===== config.mk =====
export PLATFORM = asap7
export DESIGN_NAME = led_matrix_pwm_flat
export DESIGN_NICKNAME = d
export VERILOG_FILES = /design/src/rtl/led_matrix_pwm_if.sv /design/src/rtl/led_matrix_pwm.sv /design/src/flat_wrapper.sv
export SDC_FILE = /design/constraint.sdc
export NUM_CORES = 1
export LEC_CHECK = 0
export BUFFER_PORTS_ARGS = -buffer_cell BUFx4_ASAP7_75t_R
export CORE_UTILIZATION = 35
export CORNER = BC
export DETAILED_ROUTE_END_ITERATION = 6
export HOLD_SLACK_MARGIN = 3.0
export PLACE_DENSITY = 0.53
export RECOVER_POWER = 25
export SLEW_MARGIN = 20
export SYNTH_ARGS = -nofsm -noshare
export SYNTH_HDL_FRONTEND = slang
export SYNTH_SLANG_ARGS = --single-unit

===== constraint.sdc =====
# times in ps, capacitances in fF
create_clock -name clk -period 349 [get_ports clk]
set_clock_uncertainty 20 [all_clocks]
set_input_delay 52.35 -clock clk [delete_from_list [all_inputs] [get_ports clk]]
set_output_delay 52.35 -clock clk [all_outputs]
set_load 2 [all_outputs]

===== src/rtl/led_matrix_pwm_if.sv =====
// Scan-control bus between a frame source and the LED matrix PWM driver.
// The master side supplies enable and brightness; the slave side drives the LEDs.
interface led_matrix_pwm_if #(
  parameter int unsigned ROWS = 4,
  parameter int unsigned COLS = 4,
  parameter int unsigned BW   = 4
);
  localparam int unsigned RW = (ROWS > 1) ? $clog2(ROWS) : 1;

  logic                      en;
  logic [ROWS*COLS*BW-1:0]   bright;
  logic [COLS-1:0]           aled;
  logic [ROWS-1:0]           kled_tri;
  logic [RW-1:0]             row_idx;
  logic                      frame_start;

  modport master (output en, bright, input aled, kled_tri, row_idx, frame_start);
  modport slave  (input en, bright, output aled, kled_tri, row_idx, frame_start);
endinterface


===== src/rtl/led_matrix_pwm.sv =====
// Row-scanned LED matrix driver: per-row blanking gap, then a BW-bit PWM ON phase.
// Brightness is latched into a shadow copy at each frame start so a frame never tears.
module led_matrix_pwm #(
  parameter int unsigned ROWS     = 4,
  parameter int unsigned COLS     = 4,
  parameter int unsigned BW       = 4,
  parameter int unsigned PRESCALE = 2,
  parameter int unsigned DEAD     = 4
) (
  input  logic              clk,
  input  logic              rst_n,
  led_matrix_pwm_if.slave   bus
);
  localparam int unsigned NSTEP = (1 << BW) - 1;
  localparam int unsigned RW    = (ROWS > 1) ? $clog2(ROWS) : 1;
  localparam int unsigned CMAX  = (DEAD > PRESCALE) ? DEAD : PRESCALE;
  localparam int unsigned CW    = (CMAX > 1) ? $clog2(CMAX) : 1;
  localparam int unsigned NB    = ROWS * COLS * BW;

  typedef enum logic [1:0] {IDLE, BLANK, ON} state_t;

  state_t          state_q, state_d;
  logic [CW-1:0]   cnt_q, cnt_d;
  logic [BW-1:0]   t_q, t_d;
  logic [RW-1:0]   row_q, row_d;
  logic [NB-1:0]   shadow_q, shadow_d;
  logic [COLS-1:0] aled_q, aled_d;
  logic [ROWS-1:0] kled_q, kled_d;
  logic            fs_q, fs_d;

  // State and registered outputs
  always_ff @(posedge clk) begin
    if (!rst_n) begin
      state_q  <= IDLE;
      cnt_q    <= '0;
      t_q      <= '0;
      row_q    <= '0;
      shadow_q <= '0;
      aled_q   <= '1;
      kled_q   <= '0;
      fs_q     <= 1'b0;
    end else begin
      state_q  <= state_d;
      cnt_q    <= cnt_d;
      t_q      <= t_d;
      row_q    <= row_d;
      shadow_q <= shadow_d;
      aled_q   <= aled_d;
      kled_q   <= kled_d;
      fs_q     <= fs_d;
    end
  end

  // Next state; cnt times the blanking gap in BLANK and the prescaler in ON
  always_comb begin
    state_d  = state_q;
    cnt_d    = cnt_q;
    t_d      = t_q;
    row_d    = row_q;
    shadow_d = shadow_q;
    fs_d     = 1'b0;
    aled_d   = '1;
    kled_d   = '0;

    unique case (state_q)
      IDLE: begin
        if (bus.en) begin
          state_d  = BLANK;
          cnt_d    = '0;
          t_d      = '0;
          row_d    = '0;
          fs_d     = 1'b1;
          shadow_d = bus.bright;
        end
      end
      BLANK: begin
        if (cnt_q == CW'(DEAD - 1)) begin
          state_d = ON;
          cnt_d   = '0;
          t_d     = '0;
        end else begin
          cnt_d = cnt_q + 1'b1;
        end
      end
      ON: begin
        if (cnt_q == CW'(PRESCALE - 1)) begin
          cnt_d = '0;
          if (t_q == BW'(NSTEP - 1)) begin
            state_d = BLANK;
            t_d     = '0;
            if (row_q == RW'(ROWS - 1)) begin
              row_d    = '0;
              fs_d     = 1'b1;
              shadow_d = bus.bright;
            end else begin
              row_d = row_q + 1'b1;
            end
          end else begin
            t_d = t_q + 1'b1;
          end
        end else begin
          cnt_d = cnt_q + 1'b1;
        end
      end
      default: state_d = IDLE;
    endcase

    // Disable wins from any state and discards the partial frame
    if (!bus.en) begin
      state_d  = IDLE;
      cnt_d    = '0;
      t_d      = '0;
      row_d    = '0;
      fs_d     = 1'b0;
      shadow_d = shadow_q;
    end

    // Drive is derived from the upcoming state so outputs align with it
    if (state_d == ON) begin
      kled_d = ROWS'(1) << row_d;
      for (int c = 0; c < int'(COLS); c++) begin
        aled_d[c] = (t_d >= shadow_q[(int'(row_d) * int'(COLS) + c) * int'(BW) +: BW]);
      end
    end
  end

  assign bus.aled        = aled_q;
  assign bus.kled_tri    = kled_q;
  assign bus.row_idx     = row_q;
  assign bus.frame_start = fs_q;
endmodule


===== src/flat_wrapper.sv =====
// flat-port wrapper written by rule: the top's interface ports become plain ports
module led_matrix_pwm_flat 
#(
  parameter int unsigned ROWS     = 4,
  parameter int unsigned COLS     = 4,
  parameter int unsigned BW       = 4,
  parameter int unsigned PRESCALE = 2,
  parameter int unsigned DEAD     = 4
)
  (clk, rst_n, bus_en, bus_bright, bus_aled, bus_kled_tri, bus_row_idx, bus_frame_start);
  led_matrix_pwm_if #(.ROWS(ROWS), .COLS(COLS), .BW(BW)) bus_i ();
  input  logic clk;
  input  logic rst_n;
  input wire logic [$bits(bus_i.en)-1:0] bus_en;
  input wire logic [$bits(bus_i.bright)-1:0] bus_bright;
  output wire logic [$bits(bus_i.aled)-1:0] bus_aled;
  output wire logic [$bits(bus_i.kled_tri)-1:0] bus_kled_tri;
  output wire logic [$bits(bus_i.row_idx)-1:0] bus_row_idx;
  output wire logic [$bits(bus_i.frame_start)-1:0] bus_frame_start;
  assign bus_i.en = bus_en;
  assign bus_i.bright = bus_bright;
  assign bus_aled = bus_i.aled;
  assign bus_kled_tri = bus_i.kled_tri;
  assign bus_row_idx = bus_i.row_idx;
  assign bus_frame_start = bus_i.frame_start;
  led_matrix_pwm #(.ROWS(ROWS), .COLS(COLS), .BW(BW), .PRESCALE(PRESCALE), .DEAD(DEAD)) u_core (.clk(clk), .rst_n(rst_n), .bus(bus_i));
endmodule

=== Word-level counts from Yosys, hierarchy flattened ===
Index checks and enable logic that the tools add are counted.

* Flip-flop bits (word level): 83
* Input port bits: 67
* Logic and storage cells: 65

* Reduce and logical (&&, ||, !) cells: 6
* $add $sub $neg: 6
* Equal/unequal tests: 10
* $lt $le $gt $ge: 4
* Shift-type cells: 5
* Muxes and demuxes: 26

{| class="wikitable"
|+ Operators with widths
! kind !! count
|-
| two-way mux 64 bit || 3
|-
| indexed part select 64 x 32 -> 4 bit || 3
|-
| case mux 64 bit (2 select lines) || 1
|-
| indexed part select 64 x 7 -> 4 bit || 1
|-
| two-way mux 2 bit || 10
|-
| greater-or-equal comparator 4 bit || 4
|-
| two-way mux 4 bit || 4
|-
| case mux 2 bit (3 select lines) || 2
|-
| case mux 4 bit (3 select lines) || 1
|-
| adder 4 x 2 -> 5 bit, second input constant || 2
|-
| equality test 2 bit, second input constant || 4
|-
| inequality test 2 x 1 -> 1 bit, second input constant || 3
|-
| adder 4 x 1 -> 5 bit, second input constant || 1
|-
| AND reduction 5 bit || 1
|-
| adder 2 x 1 -> 2 bit, second input constant || 2
|-
| adder 4 x 1 -> 4 bit, second input constant || 1
|-
| equality test 2 x 1 -> 1 bit, second input constant || 2
|-
| equality test 4 bit, second input constant || 1
|-
| case mux 2 bit (2 select lines) || 1
|-
| AND reduction 2 bit || 2
|-
| << shifter 1 x 2 -> 4 bit, first input constant || 1
|-
| two-way mux 1 bit || 3
|-
| nonzero test 3 bit || 1
|-
| zero test 2 bit || 1
|-
| 2 further kinds || 2
|}

=== Longest topological paths before layout ===
Gate-level depths: netlist of run 1.

* Depth in word-level cells: 9
* Gate-level depth with buffers: 10
* Depth with buffers taken out: 8

=== Least setup slack after synthesis of run 1 ===
No wires, ideal clock.

* Kind: reg2reg
* Start: register u_core.t_q[2]
* End: register u_core.aled_q[3] (netlist: u_core.bus.aled[3])
* Clock period less this slack: 291.3 ps
* Required time: 313.9 ps
* Arrival time: 256.2 ps
* Slack: 57.7 ps
* Stages on the path, launching flop included: 10
* Path buffers: 1
* Cells stage by stage: DFFHQNx1 -> NOR2x2 -> AND5x2 -> AOI211x1 -> NOR2x2 -> BUFx2 -> AO221x1 -> AND3x1 -> OA21x2 -> AO211x2

* Word-level cells in the longest chain between the ends: 8

{| class="wikitable"
|+ Ends and longest elaborated chain
! item !! line !! source
|-
| start: declaration || led_matrix_pwm.sv:24 || <nowiki>logic [BW-1:0] t_q, t_d;</nowiki>
|-
| start signal: assignment || led_matrix_pwm.sv:45 || <nowiki>t_q <= t_d;</nowiki>
|-
| equality test 4 bit || led_matrix_pwm.sv:88 || <nowiki>if (t_q == BW'(NSTEP - 1)) begin</nowiki>
|-
| two-way mux 2 bit || led_matrix_pwm.sv:88 ||
|-
| two-way mux 2 bit || led_matrix_pwm.sv:86 || <nowiki>if (cnt_q == CW'(PRESCALE - 1)) begin</nowiki>
|-
| case mux 2 bit (2 select lines) || led_matrix_pwm.sv:65 || <nowiki>unique case (state_q)</nowiki>
|-
| two-way mux 2 bit || led_matrix_pwm.sv:109 || <nowiki>if (!bus.en) begin</nowiki>
|-
| adder 4 x 2 -> 5 bit || led_matrix_pwm.sv:122 || <nowiki>aled_d[c] = (t_d >= shadow_q[(int'(row_d) * int'(COLS) + c) * int'(BW) +: BW]);</nowiki>
|-
| indexed part select 64 x 32 -> 4 bit || led_matrix_pwm.sv:122 ||
|-
| greater-or-equal comparator 4 bit || led_matrix_pwm.sv:122 ||
|-
| end signal: assignment || led_matrix_pwm.sv:48 || <nowiki>aled_q <= aled_d;</nowiki>
|-
| end: declaration || led_matrix_pwm.sv:27 || <nowiki>logic [COLS-1:0] aled_q, aled_d;</nowiki>
|}

Several ways; a longest one is shown, not always the timed one.
A chain may end at the register's enable or synchronous reset.

=== Worst setup path in the final report of run 1 ===
* Start: register u_core.t_q[2]
* End: register u_core.aled_q[2] (netlist: u_core.bus.aled[2])

Same word-level chain as after synthesis.

==> results of run 1 <==
==> report_power, final <==
group	internal (µW)	switching (µW)	total (µW)	leakage (µW)
logic	72.1	44.1	116	0.0310
clock network	94.5	121	215	0.00113
registers	382	18.6	401	0.0132
==> layout by cell type, fill, tap and decap left out, types with 3 or more instances in the layout <==
cell type,netlist,routed
BUFx3,3,9
BUFx4,0,86
AND3x1,10,10
AND2x2,24,24
BUFx2,29,4
INVx1,21,21
AO221x1,10,10
MAJx2,5,5
OA21x2,27,27
BUFx4f,0,3
NOR2x1,5,5
OAI21x1,3,3
OA211x2,65,65
NAND2x1,71,71
OR4x1,3,3
BUFx6f,3,3
OA33x2,4,4
AOI21x1,6,6
AO21x1,20,20
DFFHQNx1,83,83
AOI211x1,3,3
AO211x2,8,8
==> path summary, 6_finish.rpt <==
path	start	to	slack (ps)	cells after the start
min reg2reg	u_core.t_q[1]	u_core.t_q[1]	32	2
min	bus_bright[31]	u_core.shadow_q[31]	7	2
max	u_core.t_q[2]	u_core.bus.aled[2]	41	9
max reg2reg	u_core.t_q[2]	u_core.bus.aled[2]	41	9
==> state kept, by name (all words and copies together) (netlist names) <==
name                    count
u_core.shadow_q            64
u_core.bus.aled             4
u_core.bus.kled_tri         4
u_core.t_q                  4
u_core.bus.row_idx          2
u_core.cnt_q                2
u_core.state_q              2
u_core.bus.frame_start      1
==> logic make-up after synthesis <==
logic type,synth area share [%]
AO/OA/AOI/OAI,31.9
AND/OR/NAND/NOR,19.7
flip-flops,40.6
buffers and inverters,6.45
adder cells (fa/ha/maj),1.10
XOR/XNOR,0.269
==> routing by layer <==
layer  GRT usage (%)  vias to the layer above
M1                 -                     1672
M2              16.7                     2238
M3              14.0                      203
M4              2.24                       66
M5              3.06                        3
M6                 0                        0
M7                 0                        -
==> worst register-to-register path: stages (launching register included) <==
cell,delay [ps]
DFFHQNx1,51
NOR2x2,14
AND5x2,42
AOI211x1,33
NOR2x2,27
BUFx6f,26
AO221x1,32
AO21x1,18
OA21x2,16
AO221x2,24
==> stage by stage <==
| step | total power (µW) | setup WS, ps | utilization (%) |
|---|---|---|---|
| 6_report | 732 | 41.4 | 41.7 |
| 4_1_cts | 737 | 42.3 | 41.7 |
| 5_1_grt | 753 | 33.9 | 41.7 |
| 2_1_floorplan | 493 | 57.7 | - |
| 3_5_place_dp | 530 | 37.9 | 40.8 |
| 3_3_place_gp | 530 | 40.3 | 40.8 |
==> cell type report <==
class,instances,area (µm²)
multi-input cells,286,31.6
flip-flops and latches,83,24.2
clock buffers,15,1.49
inverters,22,1.04
repair buffers,90,9.16
clock inverters,1,0.0729
well taps,96,2.80
fillers,861,98.3
==> impl_metrics.ini, run 1 <==
[place]
dp_hpwl_um = 987
finalWeightedCongestion = 0.567
port_buffers = 77
placed_area_um2 = 68.8
place_inst = 577

[job]
maxCapViolCount = 0

[route]
wl_m4_um = 77
ant_nets = 0
drc_errors = 0
highest_layer = M6
wl_m2_um = 562
wl_m3_um = 621
drt_iter0_drc = 103
via_per_inst = 7.05
dr.pass1.iters = 4
post_drt_wl_per_cell_um = 2.23
drt-total-wl_um = 1320
vias = 4182

[logic_synthesis]
yosys-top-cells-count = DFFHQNx1, NAND2x1, OA211x2
syn_area_um2 = 59.6
synth.area.top_cells = DFFHQNx1, OA211x2, NAND2x1
ys_warn_count = 1
synthArstFlopShare_pct = 0
ys.flop_type = DFFHQNx1
synth_most_common_cell = DFFHQNx1
ys_ff_latch = 83
syn_avg_cell_area_um2 = 0.140
synth_seq_area_share_pct = 40.6
syn_inst = 426
synthesis.nets = 493
ys_types = 35
yosysTopAreaCell = DFFHQNx1
synth_top_area_share_pct = 40.6

[global_routing]
grt_pass1_vias = 3978
grt_max_degree = 70
grt_use_total_pct = 7.36
gr-total-overflow = 0
grt_pass1_wl_um = 2070

[clock_tree]
clock_sinks = 83
cts_hold_buffers = 0
cts.path.max_buffers = 2
htree_levels = 3
clock_latency_ps = 48
clkTransAtPathRegs_ps = 19
cts_tree = done
numCtsBuffers = 9
cts-root-buf = BUFx4
cts-resized-gates = 0
cts_setup_buffers = 0

[worst_setup_path]
worstSetupPathType = reg -> reg
worstPathArrival_ps = 330
crit_family = compound AO/OA/AOI/OAI gates
critPathLaunchType = flop
crit_path_end_kind = flop
crit_buf_inv = 1
path_max_fanout = 24
crit_path_frequent_cell = NOR2x2
cpPeakStageDelay_ps = 51
crit_slowest_cell = DFFHQNx1
crit_chain = NOR2x2 > AND5x2 > AOI211x1 > NOR2x2 > BUFx6f > AO221x1 > AO21x1 > OA21x2 > AO221x2
required_ps = 371

[timing]
rsz0062_at_grt = no
tns_ps = 0
drv_slew = 0
setup_viol = 0
fin_crit_ps = 308
fin_crit_sh_pct = 88.1
hold_slack_ps = 7.31
slew_headroom_pct = 62.5
clock.fmax_mhz = 3250
worst_pin_slew_ps = 120
finalHoldViolations = 0

[pwr]
power-per-cell-area_nw_per_um2 = 10400
p_leak_uw = 0.0454
peakVddDrop_uv = 2420

[hold_path]
min-delay-path-class = in -> reg

[final_layout]
syn_to_final_growth_pct = 17.9
finalInstanceArea_um2 = 70.3
n_antenna_cell = 0
drive_above_1_share_pct = 51.1
nNetsFinal = 559
layoutNonFillerInstCount = 593

[floorplanning]
std_cell_rows = 48
boundaryPins = 78
die_h_um = 15.1
core_um2 = 169
die_w_um = 15.1
initial_utilization_pct = 35.4
dieArea_um2 = 227

[status]
status = completed
Note: power is estimated with default switching activity, not from simulation.
==> run 2, diff against run 1 <==
--- a/config.mk
+++ b/config.mk
@@ -8,6 +8,7 @@
 export BUFFER_PORTS_ARGS = -buffer_cell BUFx4_ASAP7_75t_R
 export CORE_UTILIZATION = 35
 export CORNER = BC
+export CTS_BUF_LIST = BUFx8_ASAP7_75t_R
 export DETAILED_ROUTE_END_ITERATION = 6
 export HOLD_SLACK_MARGIN = 3.0
 export PLACE_DENSITY = 0.53
==> constraint.sdc (replaced) <==
# times in ps, capacitances in fF
create_clock -name clk -period 350 [get_ports clk]
set_clock_uncertainty 20 [all_clocks]
set_input_delay 52.5 -clock clk [delete_from_list [all_inputs] [get_ports clk]]
set_output_delay 52.5 -clock clk [all_outputs]
set_load 2 [all_outputs]
==> run 2 against run 1 <==
Sequential power is essentially flat. Critical path depth shrank 1. Hold slack gained 9.2 ps. Combinational power is essentially flat. Critical path type unchanged.
==> impl_metrics.ini, run 2 (synthesized netlist as in run 1, its figures left out) <==
[global_routing]
grt_pass1_vias = 4032
gr-total-overflow = 0
grt_use_total_pct = 7.35
gr-usage-m2_pct = 16.3
use_m4_pct = 2.35
top_usage_layer = M2
grt_pass1_wl_um = 2070
grt_max_degree = 70
grtUsagem3_pct = 14.1

[place]
finalWeightedCongestion = 0.602
dp_hpwl_um = 996
pre_cts_slack_ps = 37.3
port_buffers = 77
place_inst = 578

[final_layout]
multi_input_area_um2 = 31.6
fillers = 849
layout_commonest_cell = DFFHQNx1
regArea_um2 = 24.2
final_cell_mix = DFFHQNx1, BUFx4, NAND2x1
largest_reg_flops = 64
top_register = u_core.shadow_q
final_core_util_pct = 42.0
drive_above_1_share_pct = 50.8
nNetsFinal = 560
n_antenna_cell = 0
layoutNonFillerInstCount = 592
syn_to_final_growth_pct = 18.8

[clock_tree]
cts_setup_buffers = 0
htree_levels = 3
cts-resized-gates = 0
cts_tree = done
clock_sinks = 83
cts_hold_buffers = 0
cts-root-buf = BUFx8
clock_latency_ps = 41
numCtsBuffers = 9
clkTransAtPathRegs_ps = 13
cts.path.max_buffers = 2

[worst_setup_path]
critPathLaunchType = flop
cp-startpoint = u_core.t_q[2]
worstSetupPathType = reg -> reg
required_ps = 368
crit_path_end_kind = flop
path_max_fanout = 32
crit_chain = NOR2x2 > AND5x2 > AND5x2 > NOR2x2 > AND2x2 > OA33x2 > MAJx2 > AO221x2
reg2reg_from = u_core.t_q[2]
cpPeakStageDelay_ps = 49
worstPathArrival_ps = 333
crit_slowest_cell = DFFHQNx1

[hold_path]
min-delay-path-class = in -> reg
worst_hold_startpoint = bus_bright[60]

[floorplanning]
dieArea_um2 = 227
boundaryPins = 78
initial_utilization_pct = 35.4
core_um2 = 169
die_h_um = 15.1
std_cell_rows = 48
die_w_um = 15.1

[pwr]
peakVddDrop_uv = 2630
p_leak_uw = 0.0459
power-per-cell-area_nw_per_um2 = 10900

[route]
dr.pass1.iters = 4
via_per_inst = 7.11
drt_iter0_drc = 91
vias = 4208
drc_errors = 0
post_drt_wl_per_cell_um = 2.29
ant_nets = 0
drt-total-wl_um = 1350

[timing]
fin_crit_ps = 315
fin_crit_sh_pct = 90.0
setup_viol = 0
worst_pin_slew_ps = 129
slew_headroom_pct = 59.7
rsz0062_at_grt = no
finalHoldViolations = 0
tns_ps = 0
clock.fmax_mhz = 3180
worst_slack_ps = 35.1
drv_slew = 0

[status]
status = completed

[job]
maxCapViolCount = 0
## run 2: cell count changes in the layout (fill, tap and decap cells not counted), sizes merged
| cell | previous run | this run |
|---|---|---|
| BUF | 105 | 101 |
| INV | 23 | 26 |
## run 2: metal layers
layer	up-vias	wire (µm)	share of wire (%)
M1	1672	-	-
M2	2278	566	42
M3	200	645	48
M4	58	79	5.8
M5	0	62	4.6
M6	0	0	0
M7	-	0	0
## run 2: final timing paths
| path | endpoint | slack (ps) | cells after the start |
|---|---|---|---|
| worst max-delay path | u_core.bus.aled[2] | 35 | 8 |
| worst min-delay path | u_core.shadow_q[60] | 16 | 2 |
| worst max register to register | u_core.bus.aled[2] | 35 | 8 |
| worst min register to register | u_core.t_q[1] | 32 | 2 |
## run 2: report_power, final
| group | switching [µW] | leakage [µW] | internal [µW] |
|---|---|---|---|
| Combinational | 43.7 | 0.0310 | 72.5 |
| Sequential | 18.8 | 0.0132 | 383 |
| Clock | 123 | 0.00165 | 133 |
## run 2: worst max-delay path, delay by kind of cell, from the launching register on
kind | cells | cell delay [ps]
flip-flops | 1 | 49
adder cells (fa/ha/maj) | 1 | 20
AND/OR/NAND/NOR | 5 | 153
AO/OA/AOI/OAI | 2 | 54
## run 2: metrics by stage
stage	instance area, µm²	total power, µW	hold slack, ps
after global placement	68.9	529	31.2
after CTS	70.9	780	14.8
after global routing	70.8	796	13.9
after floorplan	59.6	492	29.1
final	70.8	774	16.5
after detailed placement	68.9	528	31.0
## run 2: cell type report
| cell class | count | area share (%) |
|---|---|---|
| clock buffer | 10 | 2.47 |
| clock inverter | 4 | 0.329 |
| inverter | 22 | 1.46 |
| tap | 96 | 3.95 |
| multi-input combinational | 286 | 44.6 |
| sequential | 83 | 34.2 |
| timing repair buffer | 91 | 13.0 |
